[config.mk]
export PLATFORM = ihp-sg13g2
export DESIGN_NAME = wire_sensor_debouncer
export DESIGN_NICKNAME = d
export VERILOG_FILES = /design/src/rtl/wire_sensor_debouncer.sv
export SDC_FILE = /design/constraint.sdc
export NUM_CORES = 1
export LEC_CHECK = 0
export BUFFER_PORTS_ARGS = -buffer_cell sg13g2_buf_2
export CORE_ASPECT_RATIO = 1.1
export CORE_MARGIN = 25
export CORE_UTILIZATION = 40
export CTS_BUF_LIST = sg13g2_buf_4
export CTS_CLUSTER_DIAMETER = 30
export DETAILED_ROUTE_END_ITERATION = 16
export GPL_TIMING_DRIVEN = 0
export PLACE_DENSITY_LB_ADDON = 0.05
export SETUP_SLACK_MARGIN = 0.5
export SLEW_MARGIN = 10
export SYNTH_ARGS = -nofsm -noshare
export SYNTH_HDL_FRONTEND = slang
export SYNTH_SLANG_ARGS = --single-unit
export TNS_END_PERCENT = 1
[constraint.sdc]
create_clock -name clk -period 1.4 [get_ports clk]
set_input_delay 0.28 -clock clk [delete_from_list [all_inputs] [get_ports clk]]
set_output_delay 0.28 -clock clk [all_outputs]
set_load 0.01 [all_outputs]
[src/rtl/wire_sensor_debouncer.sv]
// wire_sensor_debouncer
// Synchronizes the raw wire-sensor line and accepts a level change only after
// the synchronized sample has stayed at the new value for DEBOUNCE_CYCLES
// consecutive clocks. Produces a clean level, one-cycle rise/fall pulses, a
// "qualifying" indicator and a saturating count of aborted qualifications.
module wire_sensor_debouncer #(
  parameter int   SYNC_STAGES     = 2,
  parameter int   DEBOUNCE_CYCLES = 200,
  parameter int   CNT_W           = 16,
  parameter int   BOUNCE_W        = 8,
  parameter logic INIT_LEVEL      = 1'b0
) (
  input  logic                clk,
  input  logic                rst,
  input  logic                enable,
  input  logic                clear_stats,
  input  logic                sensor_async,
  output logic                sensor_level,
  output logic                rise_pulse,
  output logic                fall_pulse,
  output logic                qualifying,
  output logic [BOUNCE_W-1:0] bounce_count
);

  typedef enum logic [1:0] {
    ST_STABLE_LOW,
    ST_QUAL_HIGH,
    ST_STABLE_HIGH,
    ST_QUAL_LOW
  } state_t;

  localparam logic [CNT_W-1:0]    DEB_TARGET = CNT_W'(DEBOUNCE_CYCLES);
  localparam logic [BOUNCE_W-1:0] BOUNCE_MAX = '1;
  localparam state_t              RST_STATE  = INIT_LEVEL ? ST_STABLE_HIGH : ST_STABLE_LOW;

  logic [SYNC_STAGES-1:0] r_sync;
  logic                   w_s;

  state_t                 r_state,  w_state_nxt;
  logic [CNT_W-1:0]       r_cnt,    w_cnt_nxt;
  logic                   r_level,  w_level_nxt;
  logic                   r_rise,   w_rise_nxt;
  logic                   r_fall,   w_fall_nxt;
  logic [BOUNCE_W-1:0]    r_bounce, w_bounce_nxt;
  logic                   w_abort;

  // Synchronizer chain: keeps running regardless of enable.
  // NOTE: sequential state uses non-blocking assignments so every flop samples
  // the pre-edge value of its neighbour; blocking here would collapse the chain.
  always_ff @(posedge clk or posedge rst) begin
    if (rst) r_sync <= {SYNC_STAGES{INIT_LEVEL}};
    else     r_sync <= {r_sync[SYNC_STAGES-2:0], sensor_async};
  end

  assign w_s = r_sync[SYNC_STAGES-1];

  // State and registered outputs.
  always_ff @(posedge clk or posedge rst) begin
    if (rst) begin
      r_state  <= RST_STATE;
      r_cnt    <= '0;
      r_level  <= INIT_LEVEL;
      r_rise   <= 1'b0;
      r_fall   <= 1'b0;
      r_bounce <= '0;
    end else begin
      r_state  <= w_state_nxt;
      r_cnt    <= w_cnt_nxt;
      r_level  <= w_level_nxt;
      r_rise   <= w_rise_nxt;
      r_fall   <= w_fall_nxt;
      r_bounce <= w_bounce_nxt;
    end
  end

  // Next-state, counter and pulse decisions, all from the last sync stage.
  // NOTE: every signal gets a default before the case so no path leaves one
  // unassigned, which would otherwise infer a latch.
  always_comb begin
    w_state_nxt = r_state;
    w_cnt_nxt   = r_cnt;
    w_level_nxt = r_level;
    w_rise_nxt  = 1'b0;
    w_fall_nxt  = 1'b0;
    w_abort     = 1'b0;

    unique case (r_state)
      ST_STABLE_LOW: begin
        if (enable && w_s) begin
          w_state_nxt = ST_QUAL_HIGH;
          w_cnt_nxt   = CNT_W'(1);
        end
      end
      ST_QUAL_HIGH: begin
        if (!enable) begin
          // Disable aborts silently: back to the level we still report.
          w_state_nxt = ST_STABLE_LOW;
          w_cnt_nxt   = '0;
        end else if (!w_s) begin
          w_state_nxt = ST_STABLE_LOW;
          w_cnt_nxt   = '0;
          w_abort     = 1'b1;
        end else if (r_cnt == DEB_TARGET) begin
          w_state_nxt = ST_STABLE_HIGH;
          w_cnt_nxt   = '0;
          w_level_nxt = 1'b1;
          w_rise_nxt  = 1'b1;
        end else begin
          w_cnt_nxt = r_cnt + CNT_W'(1);
        end
      end
      ST_STABLE_HIGH: begin
        if (enable && !w_s) begin
          w_state_nxt = ST_QUAL_LOW;
          w_cnt_nxt   = CNT_W'(1);
        end
      end
      ST_QUAL_LOW: begin
        if (!enable) begin
          w_state_nxt = ST_STABLE_HIGH;
          w_cnt_nxt   = '0;
        end else if (w_s) begin
          w_state_nxt = ST_STABLE_HIGH;
          w_cnt_nxt   = '0;
          w_abort     = 1'b1;
        end else if (r_cnt == DEB_TARGET) begin
          w_state_nxt = ST_STABLE_LOW;
          w_cnt_nxt   = '0;
          w_level_nxt = 1'b0;
          w_fall_nxt  = 1'b1;
        end else begin
          w_cnt_nxt = r_cnt + CNT_W'(1);
        end
      end
      default: begin
        w_state_nxt = RST_STATE;
        w_cnt_nxt   = '0;
      end
    endcase
  end

  // Bounce statistic: clear has priority over a coincident abort; saturates.
  always_comb begin
    w_bounce_nxt = r_bounce;
    if (clear_stats)                         w_bounce_nxt = '0;
    else if (w_abort && r_bounce != BOUNCE_MAX) w_bounce_nxt = r_bounce + BOUNCE_W'(1);
  end

  assign sensor_level = r_level;
  // A pulse registered on the last enabled edge must not leak into a disabled cycle.
  assign rise_pulse   = r_rise & enable;
  assign fall_pulse   = r_fall & enable;
  assign qualifying   = (r_state == ST_QUAL_HIGH) || (r_state == ST_QUAL_LOW);
  assign bounce_count = r_bounce;

endmodule
==> flow_summary.yaml, run 1 <==
floorplan:
  die-area_um2: 18200
  die_y_um: 139
  io_pins: 17
  initial_core_util_pct: 41.3
  core_um2: 6970
  n_tap_cell: 0
  rows: 23
  die_w_um: 131
grt:
  grt_pass1_wl_mm: 9.18
  track_usage_pct: 4.58
  grt_max_degree: 9
  overflow: 0
  grt_pass1_vias: 1486
  antenna_found_initial: 0
place:
  place_inst: 200
  place_area_um2: 3110
  dp_hpwl_mm: 3.85
  place_ws_ps: 10.5
  port_buffers: 15
  routabilityCongestion: 0.471
worst_setup_path:
  arrival_ps: 1270
  start_kind: "flop"
  crit_type: "flop to flop"
  end_kind: "flop"
  required_ps: 1490
  reg2reg_depth: 12
  crit_fanout: 2
  r2r_slack_ps: 220
  regToRegStartpoint: "r_sync[1]"
  reg2reg_to: "r_cnt[2]"
min_path:
  min_from: "sensor_async"
  hold_class: "input pin to flop"
  hold_depth: 1
  min_to: "r_sync[0]"
logic_synthesis:
  ys_warn_count: 1
  synth_cell_types: 25
  ys_seq_elements: 31
  yosysSeqAreaShare_pct: 52.7
  syn_inst: 174
  avgSynthCellArea_um2: 16.6
  synthesis.area_um2: 2880
  synthesis.nets: 179
routing:
  num_vias: 1473
  viasPerCell: 5.94
  drt_first_iter_violations: 112
  routed_wl_mm: 5.54
  antenna_left: 0
  drc: 0
  dr.pass1.iters: 4
  wl_per_cell_um: 22.3
final_layout:
  finalNonFillerCells: 248
  nets: 248
  drive_gt1_share_pct: 20.2
  finalInstanceArea_um2: 3590
  multi_input_area_um2: 1310
  diodes: 0
  nFillCells: 422
  regArea_um2: 1530
  area_delta_synth_final_pct: 24.6
cts:
  cts_sinks: 31
  path_clk_slew_ps: 40
  cts_tree: "built"
  htree_levels: 3
  cts_made_buffers: 9
  clkLatencyLatePin_ps: 230
  clock_path_buffers: 2
  cts_root_buf: "buf_4"
timing:
  finalMaxSlewViolations: 0
  fin_skew_ps: 7.92
  drv_fanout: 0
  hold_viol: 0
  slew_headroom_pct: 90.0
  rsz0062_at_grt: "yes"
  timing.final.crit_share_pct: 84.1
  period_needed_ps: 1180
  fmax_ghz: 0.849
  worst_pin_slew_ps: 252
  finalSetupViolations: 0
  totalNegativeSetupSlack_ps: 0
  setup_slack_ps: 223
flow_run:
  drv_cap: 0
power:
  p_leak_nw: 225
  powerDensity_nw_per_um2: 499
  peakVddDrop_mv: 5.47
status:
  status: "finished clean"
-- cell families (layout without fill, tap and decap cells) --
kind of cell    Yosys count  after routing  share of synthesized area, %
compound gates           44             44                          15.2
xor+xnor                  4              4                          2.02
buf+inv                  11             85                          2.71
flops                    31             31                          52.7
mux                       3              3                          1.89
simple gates             81             81                          25.5
-- registers in the layout (all words and copies together), names as in the netlist --
name,flops
r_cnt,16
bounce_count,8
r_state,2
r_sync,2
r_fall,1
r_rise,1
sensor_level,1
-- what timing repair did --
item	in CTS	in global routing
resized for setup	18	0
pin swaps	13	3
endpoints found under the setup margin	37	41
hold buffers	0	0
setup buffers	32	0
-- worst max-delay path, stage by stage (launching register included) --
cell	delay, ps
dfrbpq_2	190
xor2_1	120
buf_1	90
buf_1	70
buf_1	70
buf_1	70
buf_1	60
buf_1	60
buf_1	60
buf_1	60
buf_1	70
nand4_1	90
o21ai_1	50
-- cell type report --
| cell class | count | area share, % |
|---|---|---|
| Timing Repair Buffer | 58 | 14.0 |
| Inverter | 7 | 1.06 |
| Buffer | 4 | 1.11 |
| Clock buffer | 9 | 3.64 |
| Clock inverter | 7 | 1.06 |
| Sequential cell | 31 | 42.6 |
| Multi-Input combinational cell | 132 | 36.5 |
-- cells in the mapped netlist --
cell type | number | area [µm²]
a21o_1 | 8 | 102
a21oi_1 | 11 | 99.8
a21oi_2 | 1 | 14.5
a22oi_1 | 2 | 21.7
and2_1 | 6 | 54.4
and3_1 | 4 | 50.8
buf_1 | 1 | 7.26
buf_2 | 2 | 18.1
buf_4 | 1 | 14.5
dfrbpq_1 | 31 | 1520
inv_1 | 7 | 38.1
mux2_1 | 3 | 54.4
nand2_1 | 14 | 102
nand2b_1 | 3 | 27.2
nand3_1 | 13 | 118
nand4_1 | 6 | 65.3
nor2_1 | 15 | 109
nor2b_1 | 4 | 36.3
nor3_1 | 8 | 72.6
nor4_1 | 6 | 65.3
nor4_2 | 1 | 21.8
o21ai_1 | 22 | 200
or3_1 | 1 | 12.7
xnor2_1 | 2 | 29.0
xor2_1 | 2 | 29.0
-- layer usage --
metal | routed length (µm) | GRT usage (%)
Metal2 | 3050 | 12.0
Metal3 | 2320 | 6.93
Metal4 | 178 | 0
Metal5 | 0 | 0
-- worst max path at each step --
stage,from,to,slack (ps),cells past startpoint
6_report,r_sync[1],r_cnt[2],220,12
5_1_grt,r_sync[1],r_cnt[2],160,12
4_1_cts,r_sync[1],r_cnt[2],280,12
3_5_place_dp,r_state[1],r_cnt[10],10,7
3_3_place_gp,r_state[1],r_cnt[5],70,4
2_1_floorplan,r_cnt[3],r_cnt[15],290,5
-- cell usage in the layout, fill, tap and decap left out, types with 3 or more instances in the layout --
cell type	n
inv_1	14
nand2_1	12
a21oi_1	11
mux2_1	3
nor3_1	6
and2_1	6
a21o_1	8
and3_1	3
dfrbpq_1	24
nand3_1	13
buf_4	12
o21ai_1	22
nand4_1	6
nor2_1	15
dfrbpq_2	7
nor4_1	6
nor2b_1	3
buf_2	21
buf_1	36
nand2b_1	3
-- where the power goes --
part | switching, mW | internal (mW) | total (mW)
clock | 0.222 | 0.250 | 0.472
combinational | 0.0605 | 0.0449 | 0.105
sequential | 0.00767 | 1.21 | 1.22
-- metrics by stage --
step,hold WS [ps],power [mW],utilization (%)
finish,143,1.79,51.5
global placement,186,1.30,43.4
global route,103,1.86,51.5
floorplan,184,1.27,-
detailed placement,190,1.30,44.6
CTS,130,1.80,51.5
(Power assumes the default switching activity.)
==> run 2: changes to the inputs <==
--- a/config.mk
+++ b/config.mk
@@ -5,6 +5,7 @@
 export SDC_FILE = /design/constraint.sdc
 export NUM_CORES = 1
 export LEC_CHECK = 0
+export ABC_AREA = 1
 export BUFFER_PORTS_ARGS = -buffer_cell sg13g2_buf_2
 export CORE_ASPECT_RATIO = 1.1
 export CORE_MARGIN = 25
==> constraint.sdc (replaced) <==
create_clock -name clk -period 1.1 [get_ports clk]
set_input_delay 0.22 -clock clk [delete_from_list [all_inputs] [get_ports clk]]
set_output_delay 0.22 -clock clk [all_outputs]
set_load 0.01 [all_outputs]
==> run 2 against run 1 <==
Effect of this change:
- the flow now finishes with violations (negative setup slack)
- cell count decreased by 1.6%
- via count decreased by 3.8%
- routed wire length decreased by 3.6%
- sequential share of layout area increased by 0.95 points
- synthesized cell count increased by 8.6%
- setup slack got worse by 250 ps
- non-clock buffer count decreased by 17
- critical path depth decreased by 3
- worst hold slack got worse by 56 ps
- sequential power increased by 27%
- global-route usage decreased by 0.43 points
- largest power group unchanged
==> flow_summary.yaml, run 2 <==
routing:
  wl_per_cell_um: 21.9
  antenna_left: 0
  num_vias: 1417
  viasPerCell: 5.81
  routed_wl_mm: 5.34
  drc: 0
  drt_first_iter_violations: 67
  dr.pass1.iters: 4
final_layout:
  nets: 250
  final_cell_mix: "inv_1 (30), buf_1 (19), nor2_1 (17), dfrbpq_2 (17)"
  diodes: 0
  final_common_cell: "inv_1"
  largest_register: "r_cnt"
  largest_reg_flops: 16
  area_delta_synth_final_pct: 26.6
  fin_util_pct: 54.0
  nFillCells: 389
  drive_gt1_share_pct: 35.2
logic_synthesis:
  synth_most_common_cell: "inv_1"
  ys_seq_elements: 31
  ys.flop_type: "dfrbpq_1"
  synth_top_area_cell: "dfrbpq_1"
  synth.cells.most_frequent: "inv_1 (32), dfrbpq_1 (31), nor2_1 (24), nand2_1 (18), nor3_1 (17)"
  synthesis.nets: 194
  avgSynthCellArea_um2: 14.9
  synth_area_leaders: "dfrbpq_1 (54%), inv_1 (6.2%), nor2_1 (6.2%)"
  synth_cell_types: 21
  yosysSeqAreaShare_pct: 54.1
  syn_inst: 189
  synthesis.area_um2: 2810
  synth_top_cell_area_share_pct: 54.1
  ys_warn_count: 1
status:
  status: "complete, but fails checks"
  violations: "negative setup slack"
cts:
  holdBufCountCts: 0
  clock_path_buffers: 2
  path_clk_slew_ps: 40
  clkLatencyLatePin_ps: 220
  cts_tree: "built"
  cts_made_buffers: 9
  cts_sinks: 31
  cts_root_buf: "buf_4"
  htree_levels: 3
flow_run:
  drv_cap: 0
worst_setup_path:
  crit_buf_inv: 2
  crit_type: "flop to flop"
  critPathMaxStageDelay_ps: 190
  end_kind: "flop"
  r2r_slack_ps: -30
  crit_family: "simple AND/OR/NAND/NOR gates"
  worst_path_max_delay_cell: "dfrbpq_2"
  crit_chain: "nand3_1 -> nor2_2 -> nand3_1 -> buf_4 -> nor3_2 -> nand3_1 -> buf_1 -> nand2_1 -> nor2_1"
  required_ps: 1200
  crit_top_cell: "nand3_1"
  crit_fanout: 4
  start_kind: "flop"
  arrival_ps: 1230
floorplan:
  io_pins: 17
  n_tap_cell: 0
  rows: 22
  die_w_um: 130
  die-area_um2: 17900
  core_um2: 6590
  die_y_um: 138
  initial_core_util_pct: 42.6
timing:
  period_needed_ps: 1130
  fin_skew_ps: 3.27
  slew_headroom_pct: 93.3
  setup_slack_ps: -26.1
  rsz0062_at_grt: "yes"
  hold_viol: 0
  finalSetupViolations: 3
  timing.final.crit_share_pct: 102
  finalMaxSlewViolations: 0
  worst_pin_slew_ps: 167
  drv_fanout: 0
  fmax_ghz: 0.888
grt:
  grt_pass1_vias: 1377
  antenna_found_initial: 0
  track_usage_pct: 4.15
  overflow: 0
  grt_pass1_wl_mm: 8.27
  grt_max_degree: 9
power:
  peakVddDrop_mv: 5.08
  p_leak_nw: 207
  design_power_total_mw: 2.22
  powerDensity_nw_per_um2: 625
place:
  routabilityCongestion: 0.462
  port_buffers: 16
  dp_hpwl_mm: 3.71
min_path:
  hold_class: "input pin to flop"
[run 2: path summary, 6_finish.rpt]
kind                              endpoint         start  depth (start not counted)
hold / removal                   r_sync[0]  sensor_async                          1
max in group asynchronous  bounce_count[0]           rst                          5
setup / recovery                 r_cnt[14]      r_cnt[7]                          9
hold reg to reg                  r_sync[1]     r_sync[0]                          0
setup reg to reg                 r_cnt[14]      r_cnt[7]                          9
min in group asynchronous       r_state[0]           rst                          3
[run 2: where the power goes]
| group | internal [mW] | total, mW | switching, mW |
|---|---|---|---|
| Clock | 0.301 | 0.558 | 0.256 |
| Combinational | 0.0448 | 0.111 | 0.0666 |
| Sequential | 1.54 | 1.55 | 0.0115 |
[run 2: cell families (layout without fill, tap and decap cells)]
family                    count (synthesis)  in the layout  synth area share [%]
AOI/OAI and AO/OA                        24             24                  7.94
xor gates and xnor gates                  1              1                 0.517
buffers and inverters                    35             90                  6.98
DFF                                      31             31                  54.1
and+or+nand+nor                          98             98                  30.5
[run 2: layout make-up]
cell class | count | area [µm²] | area share, %
clock buffers | 9 | 131 | 3.68
clock inverters | 1 | 5.44 | 0.153
inverters | 35 | 205 | 5.77
multi-input cells | 123 | 1180 | 33.2
flip-flops and latches | 31 | 1550 | 43.6
repair buffers | 45 | 483 | 13.6
[run 2: timing repair]
action                                  in CTS  in global routing
gates resized for setup                     22                 36
pin swaps                                   14                 15
endpoints found under the setup margin      70                 70
setup buffers                               17                  6
[run 2: metal layers]
layer | up-vias | GRT usage, % | wire length [µm]
Metal3 | 23 | 5.75 | 2030
Metal2 | 641 | 11.5 | 3120
Metal1 | 753 | - | -
Metal5 | - | 0 | 0
Metal4 | 0 | 0 | 188
[run 2: metrics by stage]
stage / TNS, ps / hold slack, ps / setup WS [ps] / cells / area (µm²)
2_1_floorplan: 0 / 184 / 94.1 / 189 / 2810
3_5_place_dp: -1740 / 192 / -210 / 211 / 3000
6_report: -50.1 / 86.4 / -26.1 / 244 / 3550
4_1_cts: 0 / 76.8 / 33.8 / 238 / 3340
3_3_place_gp: -3980 / 186 / -123 / 205 / 2950
5_1_grt: -769 / 56.2 / -119 / 244 / 3550
==> run 3: changes to the inputs <==
--- a/config.mk
+++ b/config.mk
@@ -9,7 +9,7 @@
 export BUFFER_PORTS_ARGS = -buffer_cell sg13g2_buf_2
 export CORE_ASPECT_RATIO = 1.1
 export CORE_MARGIN = 25
-export CORE_UTILIZATION = 40
+export CORE_UTILIZATION = 54
 export CTS_BUF_LIST = sg13g2_buf_4
 export CTS_CLUSTER_DIAMETER = 30
 export DETAILED_ROUTE_END_ITERATION = 16
==> run 3 against run 2 <==
Effect of this change:
- the flow now finishes without violations
- clock power grew 2%
- combinational power is 5% higher
- global-route usage rose by 1.0 points
- register-to-register slack gained 40 ps
- clock-buffer cell count did not move
- sequential share of layout area down 1.1 points
- first-iteration DRC count grew 70%
- largest power group unchanged
- highest routed layer unchanged
==> flow_summary.yaml, run 3 (synthesis results as in run 2) <==
place:
  port_buffers: 16
  place_inst: 211
  routabilityCongestion: 0.462
  dp_hpwl_mm: 3.56
  place_area_um2: 3000
min_path:
  hold_class: "input pin to flop"
  min_from: "sensor_async"
final_layout:
  area_delta_synth_final_pct: 29.9
  final_cell_mix: "inv_1 (30), buf_1 (28), nor2_1 (19), buf_2 (19), dfrbpq_2 (17)"
  drive_gt1_share_pct: 35.7
  nFillCells: 206
  final_common_cell: "inv_1"
  nets: 261
  finalInstanceArea_um2: 3650
  diodes: 0
  largest_register: "r_cnt"
  finalNonFillerCells: 255
  largest_reg_flops: 16
floorplan:
  die_y_um: 126
  core_um2: 4900
  die_w_um: 119
  die-area_um2: 14900
  n_tap_cell: 0
  rows: 19
  io_pins: 17
  initial_core_util_pct: 57.4
flow_run:
  drv_cap: 0
status:
  status: "finished clean"
grt:
  grt_pass1_vias: 1457
  track_usage_pct: 5.17
  grt_pass1_wl_mm: 8.55
  antenna_found_initial: 0
  grt_max_degree: 9
  overflow: 0
cts:
  cts_sinks: 31
  cts_made_buffers: 9
  htree_levels: 3
  holdBufCountCts: 0
  path_clk_slew_ps: 40
  clkLatencyLatePin_ps: 220
  cts_root_buf: "buf_4"
  cts_tree: "built"
  clock_path_buffers: 2
worst_setup_path:
  regToRegStartpoint: "r_cnt[7]"
  crit_start: "r_cnt[7]"
  crit_type: "flop to flop"
  required_ps: 1200
  crit_fanout: 3
  arrival_ps: 1180
  end_kind: "flop"
  start_kind: "flop"
timing:
  fmax_ghz: 0.925
  finalMaxSlewViolations: 0
  drv_fanout: 0
  fin_skew_ps: 6.70
  hold_viol: 0
  period_needed_ps: 1080
  finalSetupViolations: 0
  rsz0062_at_grt: "yes"
  timing.final.crit_share_pct: 98.3
  worst_pin_slew_ps: 206
  slew_headroom_pct: 91.8
routing:
  wl_per_cell_um: 21.1
  drc: 0
  viasPerCell: 5.80
  routed_wl_mm: 5.39
  num_vias: 1478
  antenna_left: 0
  drt_first_iter_violations: 114
  dr.pass1.iters: 4
power:
  p_leak_nw: 104
  peakVddDrop_mv: 6.74
  powerDensity_nw_per_um2: 612
run 3: cell count changes in the layout (fill, tap and decap cells not counted):
| cell | before | now |
|---|---|---|
| nor2_1 | 17 | 19 |
| buf_2 | 16 | 19 |
| a21oi_2 | 0 | 2 |
| buf_8 | 6 | 5 |
| a21oi_1 | 13 | 11 |
| nor3_1 | 12 | 9 |
| nor2_2 | 11 | 9 |
| nor3_2 | 7 | 10 |
| buf_1 | 19 | 28 |
run 3: path summary, 6_finish.rpt:
path | end | slack [ps] | cells past startpoint
setup / recovery | r_cnt[15] | 20 | 8
hold / removal | r_sync[0] | 100 | 1
setup reg to reg | r_cnt[15] | 20 | 8
hold reg to reg | r_sync[1] | 200 | 0
max in group asynchronous | r_sync[0] | 530 | 5
min in group asynchronous | r_state[0] | 320 | 3
run 3: power breakdown:
part / switching, mW / total [mW] / internal (mW)
sequential: 0.0102 / 1.55 / 1.54
clock: 0.266 / 0.567 / 0.301
combinational: 0.0690 / 0.116 / 0.0469
run 3: final cells by class:
cell class,instances,area [µm²],share of cell area [%]
Inverter,35,205,5.62
Clock buffer,9,131,3.58
Sequential cell,31,1550,42.5
Clock inverter,1,5.44,0.149
Timing Repair Buffer,56,552,15.1
Multi-Input combinational cell,123,1210,33.1
run 3: metrics by stage:
stage | hold WS [ps] | total power, mW | util (%) | setup TNS [ps] | setup WS, ps
6_report | 95.6 | 2.23 | 74.5 | 0 | 18.4
5_1_grt | 66.7 | 2.31 | 74.5 | -658 | -104
4_1_cts | 85.4 | 2.22 | 69.8 | 0 | 46.8
3_5_place_dp | 189 | 1.64 | 61.2 | -1470 | -189
3_3_place_gp | 186 | 1.63 | 60.3 | -3260 | -104
2_1_floorplan | 184 | 1.61 | - | 0 | 94.1
run 3: critical path, cell delays in order (launching register included):
cell and delay (ps):
dfrbpq_2 200, nand3_1 110, nor2_1 80, nand3_1 90, buf_4 100, nor3_2 100
nand3_1 130, nand2_1 60, nor2b_2 100
run 3: per-layer routing:
metal | global-route usage (%) | up-vias | routed length, µm
Metal4 | 0.0940 | 0 | 246
Metal1 | - | 777 | -
Metal3 | 7.42 | 44 | 2040
Metal5 | 0 | - | 0
Metal2 | 13.9 | 657 | 3100
run 3: timing repair:
item                       4_1_cts  5_1_grt
pin swaps                        9       17
resized for setup               25       39
setup buffers                   29        5
setup endpoints to repair       70       70
cloned                           0        0
